--- src/rtl/execute_flag_sequencer_pkg.sv ---
// Shared types and constants for the execute-stage flag write-back sequencer.
package execute_flag_sequencer_pkg;

  localparam int FLAG_W    = 5;
  localparam int NUM_UNITS = 4;

  typedef logic [FLAG_W-1:0] flag_t;

  typedef enum logic [1:0] {
    FLAG_UNIT_SHIFT = 2'd0,
    FLAG_UNIT_ADDER = 2'd1,
    FLAG_UNIT_MUL   = 2'd2,
    FLAG_UNIT_LOGIC = 2'd3
  } flag_unit_e;

  localparam flag_t FLAG_RESET_VALUE = 5'h00;

endpackage

--- src/rtl/execute_flag_sequencer_if.sv ---
// Issue handshake and execute-unit completion bus feeding the flag sequencer.
interface execute_flag_sequencer_if;
  import execute_flag_sequencer_pkg::*;

  logic       iISSUE_VALID;
  logic       iISSUE_FLAG_WRITE;
  logic [1:0] iISSUE_UNIT;
  logic       oISSUE_READY;

  logic       iSHIFT_VALID;
  flag_t      iSHIFT_FLAG;
  logic       iADDER_VALID;
  flag_t      iADDER_FLAG;
  logic       iMUL_VALID;
  flag_t      iMUL_FLAG;
  logic       iLOGIC_VALID;
  flag_t      iLOGIC_FLAG;

  modport master (
    output iISSUE_VALID, iISSUE_FLAG_WRITE, iISSUE_UNIT,
    output iSHIFT_VALID, iSHIFT_FLAG, iADDER_VALID, iADDER_FLAG,
    output iMUL_VALID, iMUL_FLAG, iLOGIC_VALID, iLOGIC_FLAG,
    input  oISSUE_READY
  );

  modport slave (
    input  iISSUE_VALID, iISSUE_FLAG_WRITE, iISSUE_UNIT,
    input  iSHIFT_VALID, iSHIFT_FLAG, iADDER_VALID, iADDER_FLAG,
    input  iMUL_VALID, iMUL_FLAG, iLOGIC_VALID, iLOGIC_FLAG,
    output oISSUE_READY
  );
endinterface

--- src/rtl/execute_flag_unit_queue.sv ---
// In-order FIFO of unit IDs for outstanding flag-writing instructions.
module execute_flag_unit_queue
  import execute_flag_sequencer_pkg::*;
#(
  parameter int DEPTH   = 4,
  parameter int DEPTH_W = 2
) (
  input  logic             iCLOCK,
  input  logic             inRESET,
  input  logic             iFLUSH,
  input  logic             iPUSH,
  input  flag_unit_e       iPUSH_UNIT,
  input  logic             iPOP,
  output flag_unit_e       oHEAD_UNIT,
  output logic [DEPTH_W:0] oCOUNT,
  output logic             oFULL,
  output logic             oEMPTY
);

  localparam logic [DEPTH_W:0] FULL_COUNT = DEPTH[DEPTH_W:0];

  flag_unit_e         mem [DEPTH];
  logic [DEPTH_W-1:0] wrPtr;
  logic [DEPTH_W-1:0] rdPtr;
  logic [DEPTH_W:0]   count;
  logic               doPush;
  logic               doPop;

  assign oFULL      = (count == FULL_COUNT);
  assign oEMPTY     = (count == '0);
  assign oCOUNT     = count;
  assign oHEAD_UNIT = mem[rdPtr];

  assign doPush = iPUSH && !oFULL;
  assign doPop  = iPOP && !oEMPTY;

  // Pointers wrap naturally because DEPTH is a power of two.
  always_ff @(posedge iCLOCK or negedge inRESET) begin
    if (!inRESET) begin
      wrPtr <= '0;
      rdPtr <= '0;
      count <= '0;
      for (int unsigned i = 0; i < DEPTH; i++) mem[i] <= FLAG_UNIT_SHIFT;
    end else if (iFLUSH) begin
      wrPtr <= '0;
      rdPtr <= '0;
      count <= '0;
    end else begin
      if (doPush) begin
        mem[wrPtr] <= iPUSH_UNIT;
        wrPtr      <= wrPtr + 1'b1;
      end
      if (doPop) rdPtr <= rdPtr + 1'b1;
      case ({doPush, doPop})
        2'b10:   count <= count + 1'b1;
        2'b01:   count <= count - 1'b1;
        default: count <= count;
      endcase
    end
  end

endmodule

--- src/rtl/execute_flag_sequencer.sv ---
// Commits execute-unit flag results to the architectural flag register in issue order.
module execute_flag_sequencer
  import execute_flag_sequencer_pkg::*;
#(
  parameter int DEPTH   = 4,
  parameter int DEPTH_W = 2
) (
  input  logic                    iCLOCK,
  input  logic                    inRESET,
  input  logic                    iRESET_SYNC,
  input  logic                    iCTRL_HOLD,
  input  logic                    iPFLAGR_VALID,
  input  flag_t                   iPFLAGR,
  execute_flag_sequencer_if.slave bus,
  output flag_t                   oFLAG,
  output logic                    oFLAG_BUSY,
  output logic                    oOVERFLOW_ERR
);

  logic             liveValid  [NUM_UNITS];
  flag_t            liveFlag   [NUM_UNITS];
  logic             latchValid [NUM_UNITS];
  flag_t            latchFlag  [NUM_UNITS];

  flag_unit_e       headUnit;
  logic [DEPTH_W:0] qCount;
  logic             qFull;
  logic             qEmpty;
  logic             normalMode;
  logic             push;
  logic             commit;
  flag_t            commitFlag;
  logic [NUM_UNITS-1:0] latchTaken;
  logic [NUM_UNITS-1:0] liveTaken;

  always_comb begin
    liveValid[FLAG_UNIT_SHIFT] = bus.iSHIFT_VALID;
    liveFlag [FLAG_UNIT_SHIFT] = bus.iSHIFT_FLAG;
    liveValid[FLAG_UNIT_ADDER] = bus.iADDER_VALID;
    liveFlag [FLAG_UNIT_ADDER] = bus.iADDER_FLAG;
    liveValid[FLAG_UNIT_MUL]   = bus.iMUL_VALID;
    liveFlag [FLAG_UNIT_MUL]   = bus.iMUL_FLAG;
    liveValid[FLAG_UNIT_LOGIC] = bus.iLOGIC_VALID;
    liveFlag [FLAG_UNIT_LOGIC] = bus.iLOGIC_FLAG;
  end

  assign normalMode       = !iRESET_SYNC && !iPFLAGR_VALID && !iCTRL_HOLD;
  assign bus.oISSUE_READY = !qFull && !iCTRL_HOLD;
  assign push             = bus.iISSUE_VALID && bus.iISSUE_FLAG_WRITE && bus.oISSUE_READY
                            && !iRESET_SYNC && !iPFLAGR_VALID;
  assign oFLAG_BUSY       = (qCount != '0);

  // A held result for the head always wins over a live one; the live one then refills the latch.
  always_comb begin
    commit     = 1'b0;
    commitFlag = latchFlag[headUnit];
    latchTaken = '0;
    liveTaken  = '0;
    if (normalMode && !qEmpty) begin
      if (latchValid[headUnit]) begin
        commit               = 1'b1;
        commitFlag           = latchFlag[headUnit];
        latchTaken[headUnit] = 1'b1;
      end else if (liveValid[headUnit]) begin
        commit              = 1'b1;
        commitFlag          = liveFlag[headUnit];
        liveTaken[headUnit] = 1'b1;
      end
    end
  end

  execute_flag_unit_queue #(
    .DEPTH   (DEPTH),
    .DEPTH_W (DEPTH_W)
  ) uQueue (
    .iCLOCK     (iCLOCK),
    .inRESET    (inRESET),
    .iFLUSH     (iRESET_SYNC || iPFLAGR_VALID),
    .iPUSH      (push),
    .iPUSH_UNIT (flag_unit_e'(bus.iISSUE_UNIT)),
    .iPOP       (commit),
    .oHEAD_UNIT (headUnit),
    .oCOUNT     (qCount),
    .oFULL      (qFull),
    .oEMPTY     (qEmpty)
  );

  always_ff @(posedge iCLOCK or negedge inRESET) begin
    if (!inRESET) begin
      oFLAG         <= FLAG_RESET_VALUE;
      oOVERFLOW_ERR <= 1'b0;
      for (int unsigned u = 0; u < NUM_UNITS; u++) begin
        latchValid[u] <= 1'b0;
        latchFlag[u]  <= FLAG_RESET_VALUE;
      end
    end else if (iRESET_SYNC) begin
      oFLAG         <= FLAG_RESET_VALUE;
      oOVERFLOW_ERR <= 1'b0;
      for (int unsigned u = 0; u < NUM_UNITS; u++) begin
        latchValid[u] <= 1'b0;
        latchFlag[u]  <= FLAG_RESET_VALUE;
      end
    end else if (iPFLAGR_VALID) begin
      oFLAG <= iPFLAGR;
      for (int unsigned u = 0; u < NUM_UNITS; u++) latchValid[u] <= 1'b0;
    end else begin
      if (commit) oFLAG <= commitFlag;
      for (int unsigned u = 0; u < NUM_UNITS; u++) begin
        if (latchTaken[u]) begin
          latchValid[u] <= liveValid[u];
          if (liveValid[u]) latchFlag[u] <= liveFlag[u];
        end else if (liveValid[u] && !liveTaken[u]) begin
          if (latchValid[u]) oOVERFLOW_ERR <= 1'b1;
          else begin
            latchValid[u] <= 1'b1;
            latchFlag[u]  <= liveFlag[u];
          end
        end
      end
    end
  end

endmodule

--- src/flat_wrapper.sv ---
// flat-port wrapper written by rule: the top's interface ports become plain ports
module execute_flag_sequencer_flat import execute_flag_sequencer_pkg::*;
#(
  parameter int DEPTH   = 4,
  parameter int DEPTH_W = 2
)
  (iCLOCK, inRESET, iRESET_SYNC, iCTRL_HOLD, iPFLAGR_VALID, iPFLAGR, oFLAG, oFLAG_BUSY, oOVERFLOW_ERR, bus_iISSUE_VALID, bus_iISSUE_FLAG_WRITE, bus_iISSUE_UNIT, bus_iSHIFT_VALID, bus_iSHIFT_FLAG, bus_iADDER_VALID, bus_iADDER_FLAG, bus_iMUL_VALID, bus_iMUL_FLAG, bus_iLOGIC_VALID, bus_iLOGIC_FLAG, bus_oISSUE_READY);
  execute_flag_sequencer_if bus_i ();
  input  logic iCLOCK;
  input  logic inRESET;
  input  logic iRESET_SYNC;
  input  logic iCTRL_HOLD;
  input  logic iPFLAGR_VALID;
  input  flag_t iPFLAGR;
  output flag_t oFLAG;
  output logic oFLAG_BUSY;
  output logic oOVERFLOW_ERR;
  input wire logic [$bits(bus_i.iISSUE_VALID)-1:0] bus_iISSUE_VALID;
  input wire logic [$bits(bus_i.iISSUE_FLAG_WRITE)-1:0] bus_iISSUE_FLAG_WRITE;
  input wire logic [$bits(bus_i.iISSUE_UNIT)-1:0] bus_iISSUE_UNIT;
  input wire logic [$bits(bus_i.iSHIFT_VALID)-1:0] bus_iSHIFT_VALID;
  input wire logic [$bits(bus_i.iSHIFT_FLAG)-1:0] bus_iSHIFT_FLAG;
  input wire logic [$bits(bus_i.iADDER_VALID)-1:0] bus_iADDER_VALID;
  input wire logic [$bits(bus_i.iADDER_FLAG)-1:0] bus_iADDER_FLAG;
  input wire logic [$bits(bus_i.iMUL_VALID)-1:0] bus_iMUL_VALID;
  input wire logic [$bits(bus_i.iMUL_FLAG)-1:0] bus_iMUL_FLAG;
  input wire logic [$bits(bus_i.iLOGIC_VALID)-1:0] bus_iLOGIC_VALID;
  input wire logic [$bits(bus_i.iLOGIC_FLAG)-1:0] bus_iLOGIC_FLAG;
  output wire logic [$bits(bus_i.oISSUE_READY)-1:0] bus_oISSUE_READY;
  assign bus_i.iISSUE_VALID = bus_iISSUE_VALID;
  assign bus_i.iISSUE_FLAG_WRITE = bus_iISSUE_FLAG_WRITE;
  assign bus_i.iISSUE_UNIT = bus_iISSUE_UNIT;
  assign bus_i.iSHIFT_VALID = bus_iSHIFT_VALID;
  assign bus_i.iSHIFT_FLAG = bus_iSHIFT_FLAG;
  assign bus_i.iADDER_VALID = bus_iADDER_VALID;
  assign bus_i.iADDER_FLAG = bus_iADDER_FLAG;
  assign bus_i.iMUL_VALID = bus_iMUL_VALID;
  assign bus_i.iMUL_FLAG = bus_iMUL_FLAG;
  assign bus_i.iLOGIC_VALID = bus_iLOGIC_VALID;
  assign bus_i.iLOGIC_FLAG = bus_iLOGIC_FLAG;
  assign bus_oISSUE_READY = bus_i.oISSUE_READY;
  execute_flag_sequencer #(.DEPTH(DEPTH), .DEPTH_W(DEPTH_W)) u_core (.iCLOCK(iCLOCK), .inRESET(inRESET), .iRESET_SYNC(iRESET_SYNC), .iCTRL_HOLD(iCTRL_HOLD), .iPFLAGR_VALID(iPFLAGR_VALID), .iPFLAGR(iPFLAGR), .bus(bus_i), .oFLAG(oFLAG), .oFLAG_BUSY(oFLAG_BUSY), .oOVERFLOW_ERR(oOVERFLOW_ERR));
endmodule
--- config.mk ---
export PLATFORM = ihp-sg13g2
export DESIGN_NAME = execute_flag_sequencer_flat
export DESIGN_NICKNAME = d
export VERILOG_FILES = /design/src/rtl/execute_flag_sequencer_pkg.sv /design/src/rtl/execute_flag_sequencer_if.sv /design/src/rtl/execute_flag_unit_queue.sv /design/src/rtl/execute_flag_sequencer.sv /design/src/flat_wrapper.sv
export SDC_FILE = /design/constraint.sdc
export NUM_CORES = 1
export LEC_CHECK = 0
export BUFFER_PORTS_ARGS = -buffer_cell sg13g2_buf_2
export CAP_MARGIN = 25
export CORE_AREA = 18 18 186 106
export CTS_CLUSTER_DIAMETER = 80
export DETAILED_ROUTE_END_ITERATION = 10
export DIE_AREA = 0 0 204 124
export PLACE_DENSITY_LB_ADDON = 0.25
export SYNTH_ARGS = -nofsm -noshare
export SYNTH_HDL_FRONTEND = slang
export SYNTH_SLANG_ARGS = --single-unit
--- constraint.sdc ---
create_clock -name iCLOCK -period 4.79 [get_ports iCLOCK]
set_input_delay 0.2395 -clock iCLOCK [delete_from_list [all_inputs] [get_ports iCLOCK]]
set_output_delay 0.2395 -clock iCLOCK [all_outputs]
set_load 0.05 [all_outputs]
# == After elaboration in Yosys (flattened, before gate mapping) ==
# Cells that the tools add are included.
# totals
output_inout_bits,8
wordCells,170
in_bits,38
ff_bits,45
# classes
n_eq_ne,12
n_addsub,4
magnitude_cmp,6
bitwise_logic,4
reduce_logical,45
n_mux,82
# op_table
op,count
2-to-1 mux 5 bit,26
2-to-1 mux 20 bit,2
2-to-1 mux 1 bit,30
2-to-1 mux 4 bit,7
"inequality test 3 bit, second input constant",8
nonzero test 3 bit,7
binary-select mux 5 bit (select 2 bit),2
logical AND 1 bit,16
AND reduction 4 bit,4
nonzero test 4 bit,4
2-to-1 mux 2 bit,7
">= comparator 3 bit, second input constant",3
zero test 1 bit,9
inverter 2 -> 3 bit,3
bitwise mux 8 bit,1
one-hot mux 3 bit (2 select lines),1
"adder 2 x 1 -> 2 bit, second input constant",2
binary-select mux 1 bit (select 2 bit),2
binary-select mux 2 bit (select 2 bit),1
demux 2 bit (select 2 bit),1
nonzero test 2 bit,2
"adder 3 x 1 -> 3 bit, second input constant",1
"== test 3 bit, second input constant",1
zero test 3 bit,1
other kinds (12),12

# == Longest topological paths before layout ==
# Gate-level depths: netlist of the first run.
# logic_depth
ltp_word,26
ltp_mapped,8
ltp_nobuf,7

# == By module ==
# Synthesis of the first run repeated with hierarchy kept, for this count alone.
# hier_totals
hier_cells,268
area_unflattened_um2,4809.9
# modules_own_cells
mod,instances,seq_area_each_um2,cells_each,area_each_um2
execute_flag_sequencer,1,1469.7,196,3382.0
execute_flag_unit_queue,1,734.8,72,1427.9

# == Worst setup path after synthesis of the first run ==
# No wires, ideal clock.
# synth_timing
kind,register to register
start,reg u_core.uQueue.rdPtr[0]
end,"reg u_core.uQueue.count[2], in the netlist u_core.uQueue.oCOUNT[2]"
setup_ns,0.120
stages_incl_launch_ff,8
slack_ns,3.268
synth_period_minus_slack_ns,1.522
n_path_buf,1
arrival_ns,1.402
required_time_ns,4.670
path_cell_list,dfrbpq_1 > mux4_1 > mux4_1 > o21ai_1 > buf_8 > nand4_1 > a21oi_1 > nand2b_1
# synth_via
elab_chain_cells,15
word_cells_on_any_way,20
cone_classes,2 x eq/ne; 14 x mux; 2 x bitwise; 2 x reduce/logical
# synth_rtl
element,line_no,text
"start, declared",execute_flag_unit_queue.sv:24,logic [DEPTH_W-1:0] rdPtr;
"start signal, assigned",execute_flag_unit_queue.sv:53,if (doPop) rdPtr <= rdPtr + 1'b1;
inverter 2 -> 3 bit (not written as such) *,execute_flag_unit_queue.sv:32,assign oHEAD_UNIT = mem[rdPtr];
binary-select mux 2 bit (select 2 bit) *,execute_flag_unit_queue.sv:32,
2-to-1 mux 2 bit (not written as such) * (2 in a row),execute_flag_unit_queue.sv:32,
inverter 2 -> 3 bit (not written as such) *,"execute_flag_sequencer.sv:60, execute_flag_sequencer.sv:64",
binary-select mux 1 bit (select 2 bit),execute_flag_sequencer.sv:64,end else if (liveValid[headUnit]) begin
2-to-1 mux 1 bit (not written as such) (2 in a row),execute_flag_sequencer.sv:64,
2-to-1 mux 1 bit,execute_flag_sequencer.sv:64,
2-to-1 mux 1 bit *,execute_flag_sequencer.sv:60,if (latchValid[headUnit]) begin
2-to-1 mux 1 bit *,execute_flag_sequencer.sv:59,if (normalMode && !qEmpty) begin
logical AND 1 bit *,execute_flag_unit_queue.sv:35,assign doPop = iPOP && !oEMPTY;
== test 2 x 1 -> 1 bit or == test 2 bit (tied branches),execute_flag_unit_queue.sv:54,"case ({doPush, doPop})"
one-hot mux 3 bit (2 select lines),execute_flag_unit_queue.sv:54,
2-to-1 mux 3 bit,execute_flag_unit_queue.sv:44,end else if (iFLUSH) begin
"end signal, assigned",execute_flag_unit_queue.sv:55,2'b10: count <= count + 1'b1;
"end signal, assigned",execute_flag_unit_queue.sv:56,2'b01: count <= count - 1'b1;
"end signal, assigned",execute_flag_unit_queue.sv:57,default: count <= count;
"end, declared",execute_flag_unit_queue.sv:25,logic [DEPTH_W:0] count;
# Mark *: on every way between the ends. The rest lies on a longest branch, timed or not. The select of a mux whose other input is x is not followed.
# A chain may end at the register's enable or synchronous reset.

# == Worst setup path in the final report of the first run ==
# layout_timing
start,reg u_core.uQueue.rdPtr[0]
end,"reg u_core.uQueue.count[1], in the netlist u_core.uQueue.oCOUNT[1]"
# Same word-level chain as after synthesis.

==> reports/metrics.yaml, run 1 <==
timing:
  hold_viol: 0
  finalSetupViolCount: 0
  setup-tns-final_ns: 0
  relSlewSlack: 0.773
  hold_ws_ns: 0.256
  skew_ns: 0.00162
  rsz0062_at_grt: "false"
  slew_viol_final: 0
  worst_slack_ns: 2.29
  max_freq_mhz: 399
  drv_fanout: 0
  min_period_ns: 2.50
  worst_pin_slew_ns: 0.569
  fin_crit_sh: 0.523
layout:
  syn_to_final_growth_pct: 12.7
  layout.cells.non_filler: 316
  antennaDiodeCount: 0
  layout.nets: 353
  drive_above_1_share: 0.174
setup_path:
  r2r_slack_ns: 2.29
  r2r-start: "u_core.uQueue.rdPtr[0]$_DFFE_PN0P_"
  cp_slowest_cell: "mux4_1"
  cp.required_ns: 4.84
  cp-startpoint: "u_core.uQueue.rdPtr[0]$_DFFE_PN0P_"
  ff2ff_path_depth: 9
  critPathBufInv: 3
  cp-end-kind: "register"
  cp-start-kind: "register"
  max_stage_delay_ns: 0.40
  crit_type: "register to register"
  crit_arrival_ns: 2.55
  timing.rr.end: "u_core.uQueue.oCOUNT[1]$_DFFE_PN0P_"
  crit_path_frequent_cell: "buf_1"
  endpoint: "u_core.uQueue.oCOUNT[1]$_DFFE_PN0P_"
  path_depth: 9
  path_max_fanout: 8
  critical_path.cell_chain: "mux4_1 -> buf_1 -> buf_1 -> mux4_1 -> o21ai_1 -> buf_1 -> nand4_1 -> a21o_1 -> a21oi_1"
  crit_family: "buffers and inverters"
placed_design:
  dp_cells: 304
  portBuffers: 45
  hpwl_mm: 8.61
  dp_slack_ns: 2.28
  routabilityCongestion: 0.501
synth:
  synthCells: 254
  synth_mux_area_frac: 0.215
  synth.cell_area_sq_um: 4850
  ys_types: 28
  yosys.area.top_type_share: 0.454
  synth.avg_cell_area_sq_um: 19.1
  synth_top_area_cell: "dfrbpq_1"
  ys.flop_type: "dfrbpq_1"
  synth-simple-area-share: 0.159
  synth_nets: 292
  synth_common_cells: "45 x dfrbpq_1, 26 x mux2_1, 16 x nand2_1, 16 x nor2_1, 16 x o21ai_1"
  synth_compound_area_frac: 0.105
  synth_comb_area_leader: "multiplexers"
  ys_seq_area_frac: 0.454
  ys.warnings.count: 1
  synth-seq-cells: 45
  synth_xor_area_frac: 0.0180
  synth.area.top_cells: "dfrbpq_1 45%, mux4_1 12%, mux2_1 9.7%, o21ai_1 3.0%, nor2b_1 2.8%"
  synth.most_common_cell: "dfrbpq_1"
routing:
  vias: 2121
  totalWireLength_mm: 10.6
  drtPass1Iterations: 4
  wl_metal2_mm: 4.49
  antenna_left: 0
  route.detailed.drc: 0
  routedWlPerCell_microns: 33.7
  wl_metal3_mm: 6.02
  dr_wl_metal4_microns: 60
  vias_per_cell: 6.71
  drt-initial-drc-count: 86
clocking:
  cts.path.max_buffers: 2
  postCtsSetupBuffers: 0
  clock_latency_ns: 0.18
  root_buffer: "buf_8"
  numClockSinks: 45
  path_clk_slew_ns: 0.03
  cts-resized-gates: 0
  cts_hold_buf: 0
  numCtsBuffers: 9
  h-tree-depth: 3
  cts_tree: "done"
global_routing:
  grt_pass1_vias: 2397
  grt_max_degree: 9
  grt_util_all_layers: 0.0574
  grt_pass1_wl_mm: 16.1
  antenna_found_initial: 0
  overflow: 0
pwr:
  p_leak_nw: 595
  power_mw: 0.959
  max-vdd-ir-drop_v: 0.00143
  p_per_area_nw_per_um2: 175
floorplan:
  dieArea_sq_um: 25300
  start_util: 0.333
  die_w_microns: 204
  nWellTaps: 0
  boundaryPins: 46
  fp-row-count: 23
  die_y_microns: 124
  core_area_sq_um: 14600
min_path:
  hold_class: "input pin to register"
job:
  max-cap-violations: 0
run_status:
  status: "finished, final reports clean"
## routing by layer
metal,track usage,part of all wire,vias up
Metal1,-,-,1098
Metal2,0.108,0.42,999
Metal3,0.118,0.57,20
Metal4,0,0.0056,4
Metal5,0.00124,0.0070,-
## worst reg2reg max path, delay by kind of cell (launching register included)
family	cells	stage delay (ns)
DFF	1	0.20
and+or+nand+nor	1	0.18
buffers and inverters	3	0.80
AOI/OAI and AO/OA	3	0.52
muxes	2	0.69
## report_power, final
| part | internal, mW | switching, mW |
|---|---|---|
| Combinational | 0.0960 | 0.0849 |
| Clock | 0.140 | 0.0980 |
| Sequential | 0.532 | 0.00793 |
| Total | 0.768 | 0.191 |
## flip-flops by register name, summed over array words and instances, names as in the netlist
signal / flops
u_core.uQueue.rdPtr: 2
u_core.uQueue.wrPtr: 2
u_core.latchValid: 4
u_core.oFLAG: 5
u_core.oOVERFLOW_ERR: 1
u_core.uQueue.mem: 8
u_core.uQueue.oCOUNT: 3
u_core.latchFlag: 20
## worst min-delay path by stage
stage                                          start                          endpoint  depth (start not counted)
detailed placement  u_core.oOVERFLOW_ERR$_DFFE_PN0P_  u_core.oOVERFLOW_ERR$_DFFE_PN0P_                          2
floorplan            u_core.latchFlag[5]$_DFFE_PN0P_   u_core.latchFlag[5]$_DFFE_PN0P_                          2
finish                                    iPFLAGR[0]       u_core.oFLAG[0]$_DFFE_PN0P_                          3
global route                              iPFLAGR[4]       u_core.oFLAG[4]$_DFFE_PN0P_                          3
CTS                                       iPFLAGR[4]       u_core.oFLAG[4]$_DFFE_PN0P_                          3
global placement    u_core.oOVERFLOW_ERR$_DFFE_PN0P_  u_core.oOVERFLOW_ERR$_DFFE_PN0P_                          2
## layout by cell type, fill, tap and decap left out, types with 6 or more instances in the layout
cell / netlist / final
a21oi_1: 9 / 9
buf_1: 7 / 19
nor2b_1: 15 / 15
mux4_1: 15 / 15
o21ai_1: 16 / 16
nor2_1: 16 / 16
buf_2: 4 / 45
a21o_1: 8 / 8
a22oi_1: 6 / 6
a221oi_1: 8 / 8
nand2_1: 16 / 16
nand4_1: 6 / 6
mux2_1: 26 / 26
nand3_1: 6 / 6
dfrbpq_1: 45 / 45
nand2b_1: 9 / 9
inv_1: 14 / 17
buf_8: 3 / 9
## metrics by stage
stage	instance area, sq um	utilization
floorplan	4850	-
global placement	5240	0.360
detailed placement	5240	0.360
CTS	5470	0.375
global route	5470	0.375
finish	5470	0.375
## area by class of cell
class                   instances  area [sq um]
fillers                       923          9100
multi-input cells             181          2410
flip-flops and latches         45          2200
repair buffers                 64           546
clock buffers                   9           212
inverters                      14          76.2
clock inverters                 3          16.3
## logic make-up after synthesis
| kind of cell | after synthesis |
|---|---|
| simple gates | 87 |
| mux | 41 |
| flops | 45 |
| buf+inv | 28 |
| xor+xnor | 6 |
| compound gates | 47 |
Power figures use the tool's default switching activity.
==> run 2: changes to the inputs <==
- clock period: 4.79 -> 2.1 ns (I/O delays scaled with it)
==> reports/metrics.yaml, run 2 (same netlist as run 1, synthesis figures left out) <==
global_routing:
  grt_max_degree: 9  # unchanged
  grt_util_all_layers: 0.0582  # +0.000812
  antenna_found_initial: 0  # unchanged
  grt_pass1_wl_mm: 16.3  # +1.5%
  overflow: 0  # unchanged
  grt_pass1_vias: 2407  # +0.42%
layout:
  layout.nets: 357  # +1.1%
  layout_commonest_cell: "buf_2"
  final_cell_mix: "46 x buf_2, 45 x dfrbpq_1, 26 x mux2_1, 22 x buf_1, 17 x inv_1"
  reg_top3: "u_core.latchFlag (20), u_core.uQueue.mem (8), u_core.oFLAG (5)"
  regMostFlops: "u_core.latchFlag"
  drive_above_1_share: 0.178  # +0.00407
  design_area_sq_um: 5510  # +0.76%
  antennaDiodeCount: 0  # unchanged
  largest_reg_flops: 20  # unchanged
  fin_util: 0.378  # +0.00287
  syn_to_final_growth_pct: 13.6
timing:
  worst_pin_slew_ns: 0.447  # -0.122 ns
  fin_crit_sh: 0.903  # +0.380
  min_period_ns: 1.90  # -0.610 ns
  max_freq_mhz: 528  # +32%
  relSlewSlack: 0.822  # +0.0486
  hold_viol: 0  # unchanged
  rsz0062_at_grt: "false"
  slew_viol_final: 0  # unchanged
  setup-tns-final_ns: 0  # unchanged
  drv_fanout: 0  # unchanged
  finalSetupViolCount: 0  # unchanged
  skew_ns: 0.00321  # +0.00160 ns
setup_path:
  path_max_fanout: 6  # -2
  r2r_slack_ns: 0.20  # -2.08 ns
  cp-start-kind: "register"
  cp-end-kind: "register"
  crit_type: "register to register"
  cp.required_ns: 2.14  # -2.70 ns
  crit_arrival_ns: 1.94  # -0.61 ns
routing:
  vias: 2137  # +0.75%
  drt-initial-drc-count: 137  # +59%
  drtPass1Iterations: 4  # unchanged
  routedWlPerCell_microns: 33.1  # -1.9%
  antenna_left: 0  # unchanged
  route.detailed.drc: 0  # unchanged
  vias_per_cell: 6.68  # -0.51%
  totalWireLength_mm: 10.6  # -0.63%
clocking:
  postCtsSetupBuffers: 0  # unchanged
  cts.path.max_buffers: 2  # unchanged
  h-tree-depth: 3  # unchanged
  path_clk_slew_ns: 0.03  # about the same
  numClockSinks: 45  # unchanged
  cts_tree: "done"
  cts_hold_buf: 0  # unchanged
  numCtsBuffers: 9  # unchanged
  clock_latency_ns: 0.18  # about the same
  root_buffer: "buf_8"
placed_design:
  placed_area_sq_um: 5270  # +0.59%
  routabilityCongestion: 0.494  # -1.3%
  portBuffers: 45  # unchanged
  hpwl_mm: 8.40  # -2.4%
pwr:
  p_leak_nw: 593  # -0.29%
  p_seq_frac: 0.560  # -0.003
  clkPwrFrac: 0.250  # about the same
  p_per_area_nw_per_um2: 399  # +130%
  max-vdd-ir-drop_v: 0.00233  # +63%
  p_sw_mw: 0.445  # +130%
  power_mw: 2.20  # +130%
  p_int_mw: 1.75  # +130%
  comb_power_share: 0.190  # about the same
  swShare: 0.202  # +0.00324
run_status:
  status: "finished, final reports clean"
floorplan:
  start_util: 0.333  # unchanged
  die_y_microns: 124  # unchanged
  dieArea_sq_um: 25300  # unchanged
  fp-row-count: 23  # unchanged
  die_w_microns: 204  # unchanged
  boundaryPins: 46  # unchanged
  nWellTaps: 0  # unchanged
  core_area_sq_um: 14600  # unchanged
job:
  max-cap-violations: 0  # unchanged
min_path:
  hold_class: "input pin to register"
-- run 2: metal layers --
metal,wire length (microns),track usage
Metal2,4320,0.107
Metal3,6130,0.121
Metal4,131,0.00196
Metal5,0,0
-- run 2: final timing paths --
kind | start | to | cells after the start
worst max-delay path | u_core.uQueue.rdPtr[0]$_DFFE_PN0P_ | u_core.latchFlag[12]$_DFFE_PN0P_ | 7
worst min-delay path | iPFLAGR[1] | u_core.oFLAG[1]$_DFFE_PN0P_ | 3
worst max register to register | u_core.uQueue.rdPtr[0]$_DFFE_PN0P_ | u_core.latchFlag[12]$_DFFE_PN0P_ | 7
worst min register to register | u_core.oOVERFLOW_ERR$_DFFE_PN0P_ | u_core.oOVERFLOW_ERR$_DFFE_PN0P_ | 2
max in group asynchronous | inRESET | u_core.oFLAG[0]$_DFFE_PN0P_ | 4
min in group asynchronous | inRESET | u_core.latchFlag[18]$_DFFE_PN0P_ | 1
-- run 2: repair_timing --
| action | 4_1_cts | 5_1_grt |
|---|---|---|
| gates resized for setup | 0 | 1 |
| hold endpoints to repair | 0 | 0 |
| endpoints found under the setup margin | 0 | 1 |
-- run 2: worst max-delay path: stages (launching register included) --
cell	delay (ns)
dfrbpq_1	0.23
mux4_1	0.34
buf_1	0.13
nor3_1	0.18
a21o_1	0.16
nand4_1	0.39
mux2_1	0.22
nor2b_1	0.11
-- run 2: stage by stage --
stage	worst slack (ns)	hold WS [ns]	instances
floorplan	0.578	0.202	254
global placement	0.192	0.289	308
detailed placement	0.158	0.284	308
CTS	0.149	0.0975	320
global route	0.0622	0.108	320
finish	0.205	0.108	320
-- run 2: cell type report --
cell class | instances | area (sq um)
Inverter | 14 | 76.2
Clock inverter | 3 | 16.3
Sequential cell | 45 | 2200
Clock buffer | 9 | 212
Timing Repair Buffer | 68 | 577
Multi-Input combinational cell | 181 | 2420
Fill cell | 907 | 9050
-- run 2: power by group through the flow --
stage / Sequential (mW) / Combinational, mW / Clock, mW
after CTS: 1.23 / 0.418 / 0.557
after detailed placement: 1.24 / 0.416 / 0
final: 1.23 / 0.418 / 0.550
after floorplan: 1.25 / 0.305 / 0
after global routing: 1.23 / 0.447 / 0.593
after global placement: 1.24 / 0.415 / 0
==> run 3: changes to the inputs <==
- CORE_AREA: 18 18 186 106 -> 18 18 185 105
- DIE_AREA: 0 0 204 124 -> 0 0 203 123
- SYNTH_HIERARCHICAL: unset -> 1
==> reports/metrics.yaml, run 3 <==
layout:
  reg_top3: "u_core/latchFlag (20), u_core/uQueue/mem (8), u_core/oFLAG (5)"
  antennaDiodeCount: 0  # unchanged
  regMostFlops: "u_core/latchFlag"
  final.fill_count: 876  # -3.4%
  drive_above_1_share: 0.168  # -0.00998
  layout.cells.non_filler: 339  # +5.9%
  syn_to_final_growth_pct: 14.2
  largest_reg_flops: 20  # unchanged
  final_cell_mix: "45 x buf_2, 45 x dfrbpq_1, 27 x buf_1, 26 x nand2b_1, 25 x inv_1"
  layout.nets: 376  # +5.3%
synth:
  synth.area.top_cells: "dfrbpq_1 46%, mux4_1 11%, mux2_1 6.0%, nand2b_1 4.9%, o21ai_1 4.1%"
  synth.cell_area_sq_um: 4810  # -0.86%
  ys_types: 32  # +14%
  synth.avg_cell_area_sq_um: 17.9  # -6.0%
  synth_common_cells: "45 x dfrbpq_1, 26 x nand2b_1, 22 x inv_1, 22 x nand2_1, 22 x o21ai_1"
  synth_nets: 306  # +4.8%
  synth_top_area_cell: "dfrbpq_1"
  ys_seq_area_frac: 0.458  # +0.00392
  ys.flop_type: "dfrbpq_1"
  synthCells: 268  # +5.5%
  yosys.area.top_type_share: 0.458  # +0.00392
  ys.warnings.count: 5  # +4
  synth-seq-cells: 45  # unchanged
  synth.most_common_cell: "dfrbpq_1"
routing:
  vias: 2203  # +3.1%
  totalWireLength_mm: 10.2  # -3.2%
  route.detailed.drc: 0  # unchanged
  drt-initial-drc-count: 124  # -9.5%
  wl_metal3_mm: 4.38  # -29%
  dr_wl_metal4_microns: 181  # +38%
  vias_per_cell: 6.50  # -2.7%
  drtPass1Iterations: 4  # unchanged
  antenna_left: 0  # unchanged
  routedWlPerCell_microns: 30.2  # -8.7%
  wl_metal2_mm: 5.68  # +32%
floorplan:
  fp-row-count: 22  # -4.3%
  boundaryPins: 46  # unchanged
  die_w_microns: 203  # -0.49%
  core_area_sq_um: 13900  # -4.9%
  start_util: 0.347  # +0.0141
  die_y_microns: 123  # -0.81%
  dieArea_sq_um: 25000  # -1.3%
  nWellTaps: 0  # unchanged
run_status:
  status: "finished, final reports clean"
min_path:
  hold_class: "input pin to register"
  hold_start: "bus_iADDER_FLAG[4]"
  holdPathEnd: "u_core/latchFlag[14]$_DFFE_PN0P_"
  whs_path_depth: 3  # unchanged
timing:
  finalSetupViolCount: 0  # unchanged
  worst_pin_slew_ns: 0.494  # +0.0474 ns
  max_freq_mhz: 547  # +3.7%
  relSlewSlack: 0.803  # -0.0189
  rsz0062_at_grt: "false"
  min_period_ns: 1.83  # -0.0676 ns
  drv_fanout: 0  # unchanged
  slew_viol_final: 0  # unchanged
  skew_ns: 0.00475  # +0.00154 ns
  fin_crit_sh: 0.870  # -0.0322
  hold_viol: 0  # unchanged
  setup-tns-final_ns: 0  # unchanged
pwr:
  power_mw: 2.03  # -7.7%
  p_leak_nw: 545  # -8.1%
  max-vdd-ir-drop_v: 0.00336  # +44%
  p_per_area_nw_per_um2: 369  # -7.4%
global_routing:
  grt_pass1_vias: 2350  # -2.4%
  overflow: 0  # unchanged
  antenna_found_initial: 0  # unchanged
  grt_pass1_wl_mm: 16.0  # -2.0%
  grt_util_all_layers: 0.0564  # -0.00182
  grt_max_degree: 9  # unchanged
clocking:
  numCtsBuffers: 9  # unchanged
  postCtsSetupBuffers: 0  # unchanged
  h-tree-depth: 3  # unchanged
  numClockSinks: 45  # unchanged
  cts.path.max_buffers: 2  # unchanged
  cts_tree: "done"
  cts-resized-gates: 0  # unchanged
  root_buffer: "buf_8"
  path_clk_slew_ns: 0.03  # about the same
  clock_latency_ns: 0.18  # about the same
  cts_hold_buf: 0  # unchanged
setup_path:
  r2r-start: "u_core/uQueue/rdPtr[0]$_DFFE_PN0P_"
  timing.rr.end: "u_core/oFLAG[2]$_DFFE_PN0P_"
  cp-end-kind: "register"
  cp.required_ns: 2.13  # about the same
  ff2ff_path_depth: 7  # unchanged
  r2r_slack_ns: 0.27  # +0.07 ns
  cp-start-kind: "register"
  path_max_fanout: 8  # +2
  crit_type: "register to register"
  crit_arrival_ns: 1.86  # -0.08 ns
placed_design:
  routabilityCongestion: 0.485  # -1.8%
  hpwl_mm: 8.00  # -4.7%
  dp_cells: 327  # +6.2%
  portBuffers: 45  # unchanged
job:
  max-cap-violations: 0  # unchanged
## run 3: cell count changes after synthesis, sizes merged, moves of 5 or more
cell    previous run  this run
nor2              16        11
mux2              26        16
a22oi              6         1
inv               14        22
a21o               8         2
nand2             16        22
o21ai             16        22
nand2b             9        26
a21oi              9        21
nor2b             15        10
## run 3: worst max path at each step
| stage | cells after the start | endpoint | from | slack [ns] |
|---|---|---|---|---|
| 4_1_cts | 7 | u_core/oFLAG[2]$_DFFE_PN0P_ | u_core/uQueue/rdPtr[0]$_DFFE_PN0P_ | 0.28 |
| 6_report | 7 | u_core/oFLAG[2]$_DFFE_PN0P_ | u_core/uQueue/rdPtr[0]$_DFFE_PN0P_ | 0.27 |
| 3_5_place_dp | 7 | u_core/oFLAG[2]$_DFFE_PN0P_ | u_core/uQueue/rdPtr[0]$_DFFE_PN0P_ | 0.30 |
| 2_1_floorplan | 9 | u_core/uQueue/oCOUNT[2]$_DFFE_PN0P_ | u_core/uQueue/rdPtr[0]$_DFFE_PN0P_ | 0.43 |
| 5_1_grt | 7 | u_core/oFLAG[2]$_DFFE_PN0P_ | u_core/uQueue/rdPtr[0]$_DFFE_PN0P_ | 0.17 |
| 3_3_place_gp | 7 | u_core/oFLAG[2]$_DFFE_PN0P_ | u_core/uQueue/rdPtr[0]$_DFFE_PN0P_ | 0.33 |
## run 3: cell type report
class | count | area (sq um) | area share
clock buffers | 9 | 212 | 0.0386
clock inverters | 3 | 16.3 | 0.00297
inverters | 22 | 120 | 0.0218
multi-input cells | 188 | 2340 | 0.425
flip-flops and latches | 45 | 2200 | 0.401
repair buffers | 72 | 604 | 0.110
## run 3: kinds of logic (layout without fill, tap and decap cells)
logic type	after synthesis	in the layout	share of synthesized area
XOR/XNOR	3	3	0.00905
multiplexers	30	30	0.171
buffers and inverters	35	106	0.0558
AO/OA/AOI/OAI	53	53	0.111
AND/OR/NAND/NOR	102	102	0.195
flip-flops	45	45	0.458
## run 3: through the flow
stage	utilization	worst slack (ns)	hold WS (ns)	instance area [sq um]
6_report	0.397	0.272	0.114	5490
5_1_grt	0.397	0.171	0.0979	5490
4_1_cts	0.397	0.282	0.101	5490
3_5_place_dp	0.380	0.298	0.279	5270
3_3_place_gp	0.380	0.334	0.273	5270
2_1_floorplan	-	0.426	0.202	4810
## run 3: layer usage
metal | track usage | up-vias | share of wire
Metal5 | 0 | - | 0
Metal4 | 0.00161 | 0 | 0.018
Metal3 | 0.0878 | 32 | 0.43
Metal2 | 0.143 | 1026 | 0.55
Metal1 | - | 1145 | -
## run 3: power breakdown
| group | internal [mW] | switching (mW) |
|---|---|---|
| Sequential | 1.20 | 0.0139 |
| Clock | 0.319 | 0.228 |
| Combinational | 0.136 | 0.130 |
## run 3: worst max-delay path, cell delays in order (launching register included)
cell and delay, ns:
dfrbpq_1 0.25, mux4_1 0.33, buf_1 0.19, buf_1 0.34, mux4_1 0.28, nand2b_1 0.08, nand2_1 0.06, a221oi_1 0.14
